[config.mk]
export PLATFORM = asap7
export DESIGN_NAME = feature_map_readout
export DESIGN_NICKNAME = d
export VERILOG_FILES = /design/src/rtl/nn_pkg.sv /design/src/rtl/result_regfile.sv /design/src/rtl/feature_map_readout.sv
export SDC_FILE = /design/constraint.sdc
export NUM_CORES = 1
export LEC_CHECK = 0
export CORE_ASPECT_RATIO = 0.5
export CORE_MARGIN = 1
export CORE_UTILIZATION = 35
export CORNER = WC
export CTS_CLUSTER_SIZE = 16
export DETAILED_ROUTE_END_ITERATION = 12
export DONT_BUFFER_PORTS = 1
export GPL_ROUTABILITY_DRIVEN = 0
export PLACE_DENSITY = 0.61
export SYNTH_ARGS = -nofsm -noshare
export SYNTH_HDL_FRONTEND = slang
export SYNTH_SLANG_ARGS = --single-unit
[constraint.sdc]
# times in ps, capacitances in fF
create_clock -name clk -period 645 [get_ports clk]
set_input_delay 129 -clock clk [delete_from_list [all_inputs] [get_ports clk]]
set_output_delay 129 -clock clk [all_outputs]
set_load 10 [all_outputs]
[src/rtl/nn_pkg.sv]
// Constants and state type shared by the conv layer, the readout block and the top level.
package nn_pkg;

  localparam int FMAP_POS = 36;
  localparam int FMAP_CH  = 2;
  localparam int DATA_W   = 8;

  typedef enum logic [1:0] {
    COLLECT = 2'd0,
    DRAIN   = 2'd1,
    DONE    = 2'd2
  } readout_state_t;

endpackage

[src/rtl/result_regfile.sv]
// Feature result buffer: one byte pair written per position, combinational read of any byte.
module result_regfile #(
  parameter  int N_POS = 36,
  parameter  int DW    = 8,
  localparam int PW    = $clog2(N_POS),
  localparam int NB    = N_POS * 2,
  localparam int AW    = $clog2(NB)
) (
  input  logic          clk,
  input  logic          rst_n,
  input  logic          we,
  input  logic [PW-1:0] wr_pos,
  input  logic [DW-1:0] wdata_0,
  input  logic [DW-1:0] wdata_1,
  input  logic [AW-1:0] rd_addr,
  output logic [DW-1:0] rd_data
);

  logic [DW-1:0] mem_flat [NB];

  // Each position owns its byte pair; address 2*pos holds channel 0, 2*pos+1 channel 1.
  for (genvar gi = 0; gi < N_POS; gi++) begin : g_pos
    logic          hit;
    logic [DW-1:0] lo_q, lo_d, hi_q, hi_d;

    assign hit = we && (wr_pos == PW'(gi));

    always_comb begin
      lo_d = lo_q;
      hi_d = hi_q;
      if (hit) begin
        lo_d = wdata_0;
        hi_d = wdata_1;
      end
    end

    always_ff @(posedge clk or negedge rst_n) begin
      if (!rst_n) begin
        lo_q <= '0;
        hi_q <= '0;
      end else begin
        lo_q <= lo_d;
        hi_q <= hi_d;
      end
    end

    assign mem_flat[2*gi]   = lo_q;
    assign mem_flat[2*gi+1] = hi_q;
  end

  assign rd_data = (rd_addr < AW'(NB)) ? mem_flat[rd_addr] : '0;

endmodule

[src/rtl/feature_map_readout.sv]
// Collects per-position channel pairs into a result buffer, then streams the buffer out
// one byte per valid/ready transfer.
module feature_map_readout
  import nn_pkg::*;
#(
  parameter  int N_POS = FMAP_POS,
  parameter  int N_CH  = FMAP_CH,
  parameter  int DW    = DATA_W,
  localparam int NB    = N_POS * N_CH,
  localparam int IW    = $clog2(NB),
  localparam int PW    = $clog2(N_POS)
) (
  input  logic          clk,
  input  logic          rst_n,
  input  logic          clear,
  input  logic          in_valid,
  input  logic [DW-1:0] in_data_0,
  input  logic [DW-1:0] in_data_1,
  input  logic          out_ready,
  output logic          out_valid,
  output logic [DW-1:0] out_data,
  output logic [IW-1:0] out_index,
  output logic          out_last,
  output logic          done,
  output logic          overflow
);

  localparam logic [PW-1:0] LAST_POS = PW'(N_POS - 1);
  localparam logic [IW-1:0] LAST_IDX = IW'(NB - 1);

  readout_state_t state_q, state_d;
  logic [PW-1:0]  wr_pos_q, wr_pos_d;
  logic [IW-1:0]  rd_ptr_q, rd_ptr_d;
  logic           overflow_q, overflow_d;
  logic           we;
  logic [DW-1:0]  rd_data;

  result_regfile #(
    .N_POS (N_POS),
    .DW    (DW)
  ) u_regfile (
    .clk     (clk),
    .rst_n   (rst_n),
    .we      (we),
    .wr_pos  (wr_pos_q),
    .wdata_0 (in_data_0),
    .wdata_1 (in_data_1),
    .rd_addr (rd_ptr_q),
    .rd_data (rd_data)
  );

  always_comb begin
    state_d    = state_q;
    wr_pos_d   = wr_pos_q;
    rd_ptr_d   = rd_ptr_q;
    overflow_d = overflow_q;
    we         = 1'b0;
    // clear outranks everything, including a coincident sample, which is silently dropped
    if (clear) begin
      state_d    = COLLECT;
      wr_pos_d   = '0;
      rd_ptr_d   = '0;
      overflow_d = 1'b0;
    end else begin
      case (state_q)
        COLLECT: begin
          if (in_valid) begin
            we = 1'b1;
            if (wr_pos_q == LAST_POS) begin
              state_d  = DRAIN;
              rd_ptr_d = '0;
            end else begin
              wr_pos_d = wr_pos_q + PW'(1);
            end
          end
        end
        DRAIN: begin
          if (in_valid) overflow_d = 1'b1;
          if (out_ready) begin
            if (rd_ptr_q == LAST_IDX) state_d = DONE;
            else                      rd_ptr_d = rd_ptr_q + IW'(1);
          end
        end
        DONE: begin
          if (in_valid) overflow_d = 1'b1;
        end
        default: state_d = COLLECT;
      endcase
    end
  end

  always_ff @(posedge clk or negedge rst_n) begin
    if (!rst_n) begin
      state_q    <= COLLECT;
      wr_pos_q   <= '0;
      rd_ptr_q   <= '0;
      overflow_q <= 1'b0;
    end else begin
      state_q    <= state_d;
      wr_pos_q   <= wr_pos_d;
      rd_ptr_q   <= rd_ptr_d;
      overflow_q <= overflow_d;
    end
  end

  assign out_valid = (state_q == DRAIN);
  assign out_data  = out_valid ? rd_data : '0;
  assign out_index = rd_ptr_q;
  assign out_last  = out_valid && (rd_ptr_q == LAST_IDX);
  assign done      = (state_q == DONE);
  assign overflow  = overflow_q;

endmodule

==> qor.txt, run 1 <==
Die Height: 27.17 um
Vias: 30.58k
Worst-path clk slew: 19 ps
CP Launch Type: flop
Cell Rows: 92
DR vias/cell: 7.963
Tmin final: 826.8 ps
pin count of the biggest net entering global routing: 84
Max clock buf depth: 3
status: complete, but fails checks
CTS H-tree depth: 2
Setup TNS: -1442 ps
clk sink count: 592
per-cell routed wire length: 2.845 um
RSZ-0062 raised after global routing: yes
Critical Path Max Stage Delay: 94 ps
share of cells above drive strength 1: 18.11%
power density cells: 3738 mW/mm^2
die area: 0.001422 sq mm
core area: 0.001249 sq mm
antenna fix cells: 0
Post-DRT Antenna Nets: 0
Remaining DRCs: 0
Crit-path slowest cell: DFFASRHQNx1
Final Max Tran Viols: 0
first-pass GRT wire length: 16.21 mm
period utilisation layout: 128.2%
FF+latch count, synth: 592
slew margin rel.: 15.77%
sequential area share after synthesis: 50.62%
Synth Instances: 3045
die width: 52.33 um
first-pass detailed-route iteration total: 4
skew final: 10.84 ps
vias in the first global route: 26.40k
1st-iter DRT viols: 1000
Yosys Warn Count: 1
asr flop ratio synth: 100.0%
CTS tree: built
grt ovf: 0
cts bufs inserted: 42
Final Worst Setup Slack: -181.8 ps
worst-path fanout max: 21
WL final: 10.92 mm
GRT Resource Usage Total: 9.065%
clk root buf: BUFx16f
final core utilization: 39.49%
Layout area overhead: 11.25%
Worst Tran Pin Value: 269.5 ps
endpoints failing hold: 0
FF-to-FF Start: out_index[0]
Final #Nets: 3582
I/O pin count: 40
# Max-Cap Violations: 0
post-synth cell types: 37
Final Power: 1.844 mW
Fmax achieved: 1209 MHz
most used cell, CP: BUFx12f
Critical Path AT: 698 ps
Mapped Area: 443.3 sq um
IO Port Bufs: 0
kind of critical path: flop to primary output
mean area per synthesized cell: 0.1456 sq um
Worst setup startpoint: out_index[0]
Final setup viols: 9
Min-Delay Path Class: input port to async pin
CP required: 516 ps
worst skew pair latency: 117 ps
family with the most delay on the worst path: compound AO/OA/AOI/OAI gates
crit-path cells: BUFx6f > BUFx12f > BUFx12f > NAND2x2 > AO33x2 > OR5x1 > OA211x2 > AO32x1 > OA21x2
Leak: 5697 nW
CP Buf/Inv Count: 3
Fillers: 5809
predominant post-synthesis flop cell: DFFASRHQNx1
failing checks: setup timing
Initial Util: 35.50%
critical path capture point type: primary output
DP HPWL: 6.742 mm
VDD IR-drop max: 2.488 mV
cells in the final DEF, fill, tap and decap left out, types with 14 or more instances in the layout:
master       count
AO21x1         734
DFFASRHQNx1    592
TIEHIx1        592
NOR2x1         588
AND2x2         172
OA211x2        147
NAND2x1        100
INVx1           98
BUFx2           72
AO22x1          57
OR2x2           54
BUFx6f          48
BUFx24          41
OR3x1           36
BUFx3           33
OR4x1           31
AND3x1          29
AND4x1          17
AO221x1         14
layout make-up:
cell class	count	area (sq um)	share of cell area, %
Sequential cell	592	224.4	45.50
Multi-Input combinational cell	2055	192.0	38.93
Tie cell	592	25.89	5.250
Clock buffer	45	19.10	3.873
Timing Repair Buffer	174	18.87	3.825
Tap cell	278	8.106	1.644
Inverter	104	4.782	0.9697
metal layers:
metal  global-route usage, %  vias to the layer above  part of all wire, %  wire length [um]
M1                         -                    10660                    -                 -
M5                     1.245                        0                  1.8               196
M2                     22.98                    17790                   38              4191
M3                     18.35                     1968                   49              5316
M7                         0                        -                    0                 0
M6                         0                        0                    0                 0
M4                     1.688                      154                   11              1219
report_power, final:
| part | internal [mW] | switching, mW |
|---|---|---|
| Combinational | 0.0856 | 0.0835 |
| Sequential | 0.804 | 0.0328 |
| Clock | 0.530 | 0.302 |
stage by stage:
step           setup WS, ps  cell area (sq um)  cells  hold WS, ps
2_1_floorplan         1.419              469.4   3636        100.8
3_3_place_gp         -69.21              471.6   3780        109.5
3_5_place_dp         -68.96              471.6   3780        108.9
4_1_cts              -178.4              492.4   3833        2.471
5_1_grt              -197.9              493.2   3840        1.880
6_report             -181.8              493.2   3840        7.674
cells by family (layout without fill, tap and decap cells):
| logic type | after synthesis | after routing | synth area share [%] |
|---|---|---|---|
| buffers and inverters | 397 | 323 | 6.104 |
| and+or+nand+nor | 1053 | 1053 | 21.25 |
| xor gates and xnor gates | 2 | 2 | 0.07236 |
| DFF | 592 | 592 | 50.62 |
| other | 1 | 592 | 0.009867 |
| AOI/OAI and AO/OA | 1000 | 1000 | 21.94 |
registers in the layout (all words and copies together), names as in the netlist:
name,count
state_q,2
u_regfile.g_pos.lo_q,288
u_regfile.g_pos.hi_q,288
overflow,1
wr_pos_q,6
out_index,7
path summary, 6_finish.rpt:
check / slack (ps) / to / depth (start not counted)
max: -182 / out_data[4] / 9
min: 8 / u_regfile.g_pos[35].hi_q[6] / 1
max reg2reg: 43 / out_index[6] / 10
min reg2reg: 110 / u_regfile.g_pos[7].lo_q[5] / 2
max in group asynchronous: 398 / u_regfile.g_pos[2].lo_q[2] / 2
min in group clk: 18 / u_regfile.g_pos[21].hi_q[6] / 1
Yosys cell counts, types with 7 or more instances:
cell | instances | share of area [%]
OR4x1 | 31 | 0.71
AO33x2 | 8 | 0.26
NOR2x1 | 588 | 12
AO21x1 | 736 | 15
AND3x1 | 30 | 0.59
INVx1 | 103 | 1.0
AND4x1 | 17 | 0.39
OAI21x1 | 7 | 0.18
OR3x1 | 36 | 0.71
AND2x2 | 172 | 3.4
OA33x2 | 8 | 0.26
BUFx2 | 242 | 4.0
NAND2x1 | 101 | 2.0
OA211x2 | 147 | 3.9
OR2x2 | 54 | 1.1
BUFx4f | 7 | 0.18
AND2x4 | 9 | 0.30
DFFASRHQNx1 | 592 | 51
BUFx3 | 41 | 0.81
AO22x1 | 57 | 1.7
AO221x1 | 14 | 0.46
OA21x2 | 8 | 0.18
repair_timing:
action | in CTS | in global routing
hold buffers | 1 | 0
endpoints found under the hold margin | 1 | 0
gates resized for setup | 21 | 6
setup buffers | 7 | 7
pin swaps | 7 | 3
setup endpoints to repair | 9 | 9
Note: power is estimated with default switching activity, not from simulation.
==> run 2, diff against run 1 <==
--- a/config.mk
+++ b/config.mk
@@ -5,7 +5,6 @@
 export SDC_FILE = /design/constraint.sdc
 export NUM_CORES = 1
 export LEC_CHECK = 0
-export CORE_ASPECT_RATIO = 0.5
 export CORE_MARGIN = 1
 export CORE_UTILIZATION = 35
 export CORNER = WC
==> qor.txt, run 2 (synthesis gave the netlist of run 1 again) <==
cts bufs inserted: 42
I/O pin count: 40
WL final: 11.47 mm
share of cells above drive strength 1: 18.60%
period utilisation layout: 133.1%
die area: 0.001413 sq mm
first-pass detailed-route iteration total: 4
CP required: 516 ps
DP HPWL: 6.686 mm
critical path capture point type: primary output
most frequent cells in the layout: 734 x AO21x1, 592 x DFFASRHQNx1, 592 x TIEHIx1
skew final: 15.97 ps
CTS tree: built
Final setup viols: 9
kind of critical path: flop to primary output
core area: 0.001257 sq mm
antenna fix cells: 0
clk root buf: BUFx8
Leak: 5578 nW
Max clock buf depth: 3
DR vias/cell: 7.865
Die Height: 37.59 um
status: complete, but fails checks
commonest non-fill, non-tap cell in the layout: AO21x1
1st-iter DRT viols: 937
CTS H-tree depth: 2
# Max-Cap Violations: 0
worst-path fanout max: 17
Worst Tran Pin Value: 328.2 ps
Initial Util: 35.27%
failing checks: slew limit, setup timing
power density cells: 3405 mW/mm^2
dpl cells: 3816
endpoints failing hold: 0
per-cell routed wire length: 2.934 um
vias in the first global route: 26.04k
Tmin final: 858.4 ps
Setup TNS: -1714 ps
Vias: 30.75k
grt ovf: 0
VDD IR-drop max: 1.868 mV
Layout area overhead: 10.95%
first-pass GRT wire length: 16.58 mm
Critical Path AT: 729 ps
worst skew pair latency: 143 ps
slew margin rel.: -2.576%
Min-Delay Path Class: input port to flop
IO Port Bufs: 0
Fmax achieved: 1165 MHz
Remaining DRCs: 0
Final #Nets: 3601
die width: 37.59 um
GRT Resource Usage Total: 9.538%
Cell Rows: 131
Final Worst Setup Slack: -213.4 ps
Post-DRT Antenna Nets: 0
clk sink count: 592
post-route insts no fill: 3909
hold slack: 10.92 ps
Worst-path clk slew: 20 ps
pin count of the biggest net entering global routing: 155
Final Max Tran Viols: 15
RSZ-0062 raised after global routing: yes
CP Launch Type: flop
## run 2: layout make-up
cell class                 count  area (sq um)
tie                          592         25.89
inverter                     104         4.680
clock buffer                  45         13.71
sequential                   592         224.4
fill                        5938         764.9
timing repair buffer         193         21.23
tap                          328         9.564
multi-input combinational   2055         192.4
## run 2: final timing paths
path	start	end	slack, ps	depth (start not counted)
max in group asynchronous	rst_n	u_regfile.g_pos[34].lo_q[2]	360	3
worst max-delay path	out_index[0]	out_data[5]	-213	10
worst min-delay path	in_data_1[6]	u_regfile.g_pos[18].hi_q[6]	11	1
min in group asynchronous	rst_n	u_regfile.g_pos[13].lo_q[5]	29	1
worst min register to register	u_regfile.g_pos[22].lo_q[6]	u_regfile.g_pos[22].lo_q[6]	109	2
worst max register to register	out_index[0]	out_index[6]	26	11
## run 2: through the flow
stage	util [%]	area, sq um	power, mW	setup slack, ps
finish	39.14	491.9	1.675	-213.4
global route	39.14	491.9	1.719	-241.6
CTS	38.99	490.1	1.676	-220.1
detailed placement	37.59	472.4	1.021	-84.71
global placement	37.59	472.4	1.020	-74.97
floorplan	-	469.4	1.001	1.419
## run 2: layer usage
layer	routed length (um)	GRT usage, %
M5	152	1.210
M6	0	0
M2	4562	24.63
M3	5472	18.81
M7	0	0
M4	1282	2.112
## run 2: power breakdown
part	internal (mW)	switching, mW
clock network	0.353	0.299
registers	0.804	0.0333
logic	0.0906	0.0897
## run 2: worst max-delay path, stage by stage (launching register included)
cell and delay (ps):
DFFASRHQNx1 92, BUFx6f 46, INVx4 25, BUFx12f 36
BUFx6f 41, AO21x1 36, AO22x1 43, OR4x1 64
OA211x2 62, AOI211x1 48, AO21x2 76
## run 2: what timing repair did
| item | 4_1_cts | 5_1_grt |
|---|---|---|
| pin swaps | 2 | 0 |
| setup buffers | 5 | 0 |
| endpoints found under the hold margin | 128 | 15 |
| resized for setup | 28 | 7 |
| hold buffers | 35 | 6 |
| setup endpoints to repair | 16 | 9 |
==> run 3, diff against run 2 <==
==> constraint.sdc (replaced) <==
# times in ps, capacitances in fF
create_clock -name clk -period 645 [get_ports clk]
set_input_delay 64.5 -clock clk [delete_from_list [all_inputs] [get_ports clk]]
set_output_delay 64.5 -clock clk [all_outputs]
set_load 10 [all_outputs]
==> qor.txt, run 3 (synthesis gave the netlist of run 1 again) <==
status: complete, but fails checks
Place WS: -10.76 ps
CP Launch Type: flop
Final Cell Area: 490.4 sq um
FF-to-FF Start: wr_pos_q[0]
Die Height: 37.59 um
core area: 0.001257 sq mm
CP required: 581 ps
M3 wire len: 5.399 mm
antenna fix cells: 0
GRT Resource Usage Total: 9.194%
Worst setup startpoint: out_index[0]
grt ovf: 0
Cell Rows: 131
1st-iter DRT viols: 942
hold path startpoint: in_data_1[0]
commonest non-fill, non-tap cell in the layout: AO21x1
Vias: 30.67k
endpoints failing hold: 0
first-pass GRT wire length: 16.15 mm
Worst-path clk slew: 21 ps
Setup TNS: -1214 ps
worst skew pair latency: 143 ps
share of cells above drive strength 1: 18.47%
vias in the first global route: 26.18k
cts bufs inserted: 42
slew margin rel.: 24.17%
DR vias/cell: 7.840
IO Port Bufs: 0
worst-path fanout max: 24
CTS H-tree depth: 2
I/O pin count: 40
WL final: 10.94 mm
dpl cells: 3809
clk root buf: BUFx8
Layout area overhead: 10.63%
first-pass detailed-route iteration total: 5
RSZ-0062 raised after global routing: yes
DP HPWL: 6.607 mm
# Max-Cap Violations: 0
Leak: 5522 nW
Initial Util: 35.27%
Critical Path AT: 740 ps
Tmin final: 804.1 ps
M4 WL post-DR: 1.094 mm
CTS tree: built
Post-DRT Antenna Nets: 0
die area: 0.001413 sq mm
post-route insts no fill: 3912
Final #Nets: 3605
M2 wire length: 4.260 mm
failing checks: setup timing
skew final: 16.34 ps
pin count of the biggest net entering global routing: 84
Final Power: 1.668 mW
period utilisation layout: 124.7%
Fmax achieved: 1244 MHz
kind of critical path: flop to primary output
Worst Tran Pin Value: 242.6 ps
Max clock buf depth: 3
die width: 37.59 um
Remaining DRCs: 0
per-cell routed wire length: 2.797 um
Fillers: 5934
clk sink count: 592
VDD IR-drop max: 1.761 mV
Final Worst Setup Slack: -159.1 ps
Post-DP Area: 471.1 sq um
Final setup viols: 8
critical path capture point type: primary output
Final Max Tran Viols: 0
most frequent cells in the layout: 736 x AO21x1, 592 x DFFASRHQNx1, 592 x TIEHIx1
Min-Delay Path Class: input port to flop
power density cells: 3400 mW/mm^2
[run 3: worst paths after layout]
| path | to | slack, ps | depth (start not counted) |
|---|---|---|---|
| hold reg to reg | u_regfile.g_pos[15].lo_q[6] | 110 | 2 |
| min in group asynchronous | u_regfile.g_pos[34].lo_q[7] | 23 | 4 |
| hold / removal | u_regfile.g_pos[28].hi_q[0] | 13 | 3 |
| setup / recovery | out_data[7] | -159 | 11 |
| max in group asynchronous | u_regfile.g_pos[30].lo_q[6] | 506 | 4 |
| setup reg to reg | u_regfile.g_pos[30].hi_q[0] | 61 | 8 |
[run 3: worst max-delay path: stages, from the launching register on]
cell         delay, ps
DFFASRHQNx1         99
BUFx6f              49
BUFx6f              47
BUFx2               42
AND2x2              30
AO21x1              32
AO22x1              44
OR4x1               62
AO33x2              69
NOR2x1              33
AO21x1              43
BUFx6f              38
[run 3: final cells by class]
type / instances / area (sq um) / share of cell area (%)
well taps: 328 / 9.564 / 1.950
clock buffers: 43 / 13.06 / 2.664
inverters: 104 / 4.680 / 0.9543
clock inverters: 1 / 0.1458 / 0.02973
flip-flops and latches: 592 / 224.4 / 45.76
repair buffers: 197 / 20.81 / 4.242
tie cells: 592 / 25.89 / 5.280
multi-input cells: 2055 / 191.8 / 39.12
[run 3: routing by layer]
| layer | vias up | global-route usage (%) | share of wire, % |
|---|---|---|---|
| M1 | 10710 | - | - |
| M2 | 17920 | 23.26 | 39 |
| M3 | 1913 | 18.75 | 49 |
| M4 | 125 | 1.476 | 10 |
| M5 | 0 | 1.422 | 1.7 |
| M6 | 0 | 0 | 0 |
| M7 | - | 0 | 0 |
[run 3: stage by stage]
stage | hold WS, ps | utilization (%)
6_report | 12.58 | 39.02
5_1_grt | 3.593 | 39.02
4_1_cts | 0.6844 | 39.02
3_5_place_dp | 60.96 | 37.48
3_3_place_gp | 59.64 | 37.48
2_1_floorplan | 36.25 | -
[run 3: where the power goes]
| group | leakage [nW] | switching [mW] | internal, mW |
|---|---|---|---|
| Clock | 288 | 0.297 | 0.338 |
| Combinational | 3460 | 0.101 | 0.0898 |
| Sequential | 1770 | 0.0328 | 0.804 |
[run 3: timing repair]
| action | in CTS | in global routing |
|---|---|---|
| hold buffers | 57 | 0 |
| endpoints found under the setup margin | 8 | 8 |
| hold endpoints to repair | 636 | 0 |
| pin swaps | 0 | 0 |
| setup buffers | 2 | 0 |
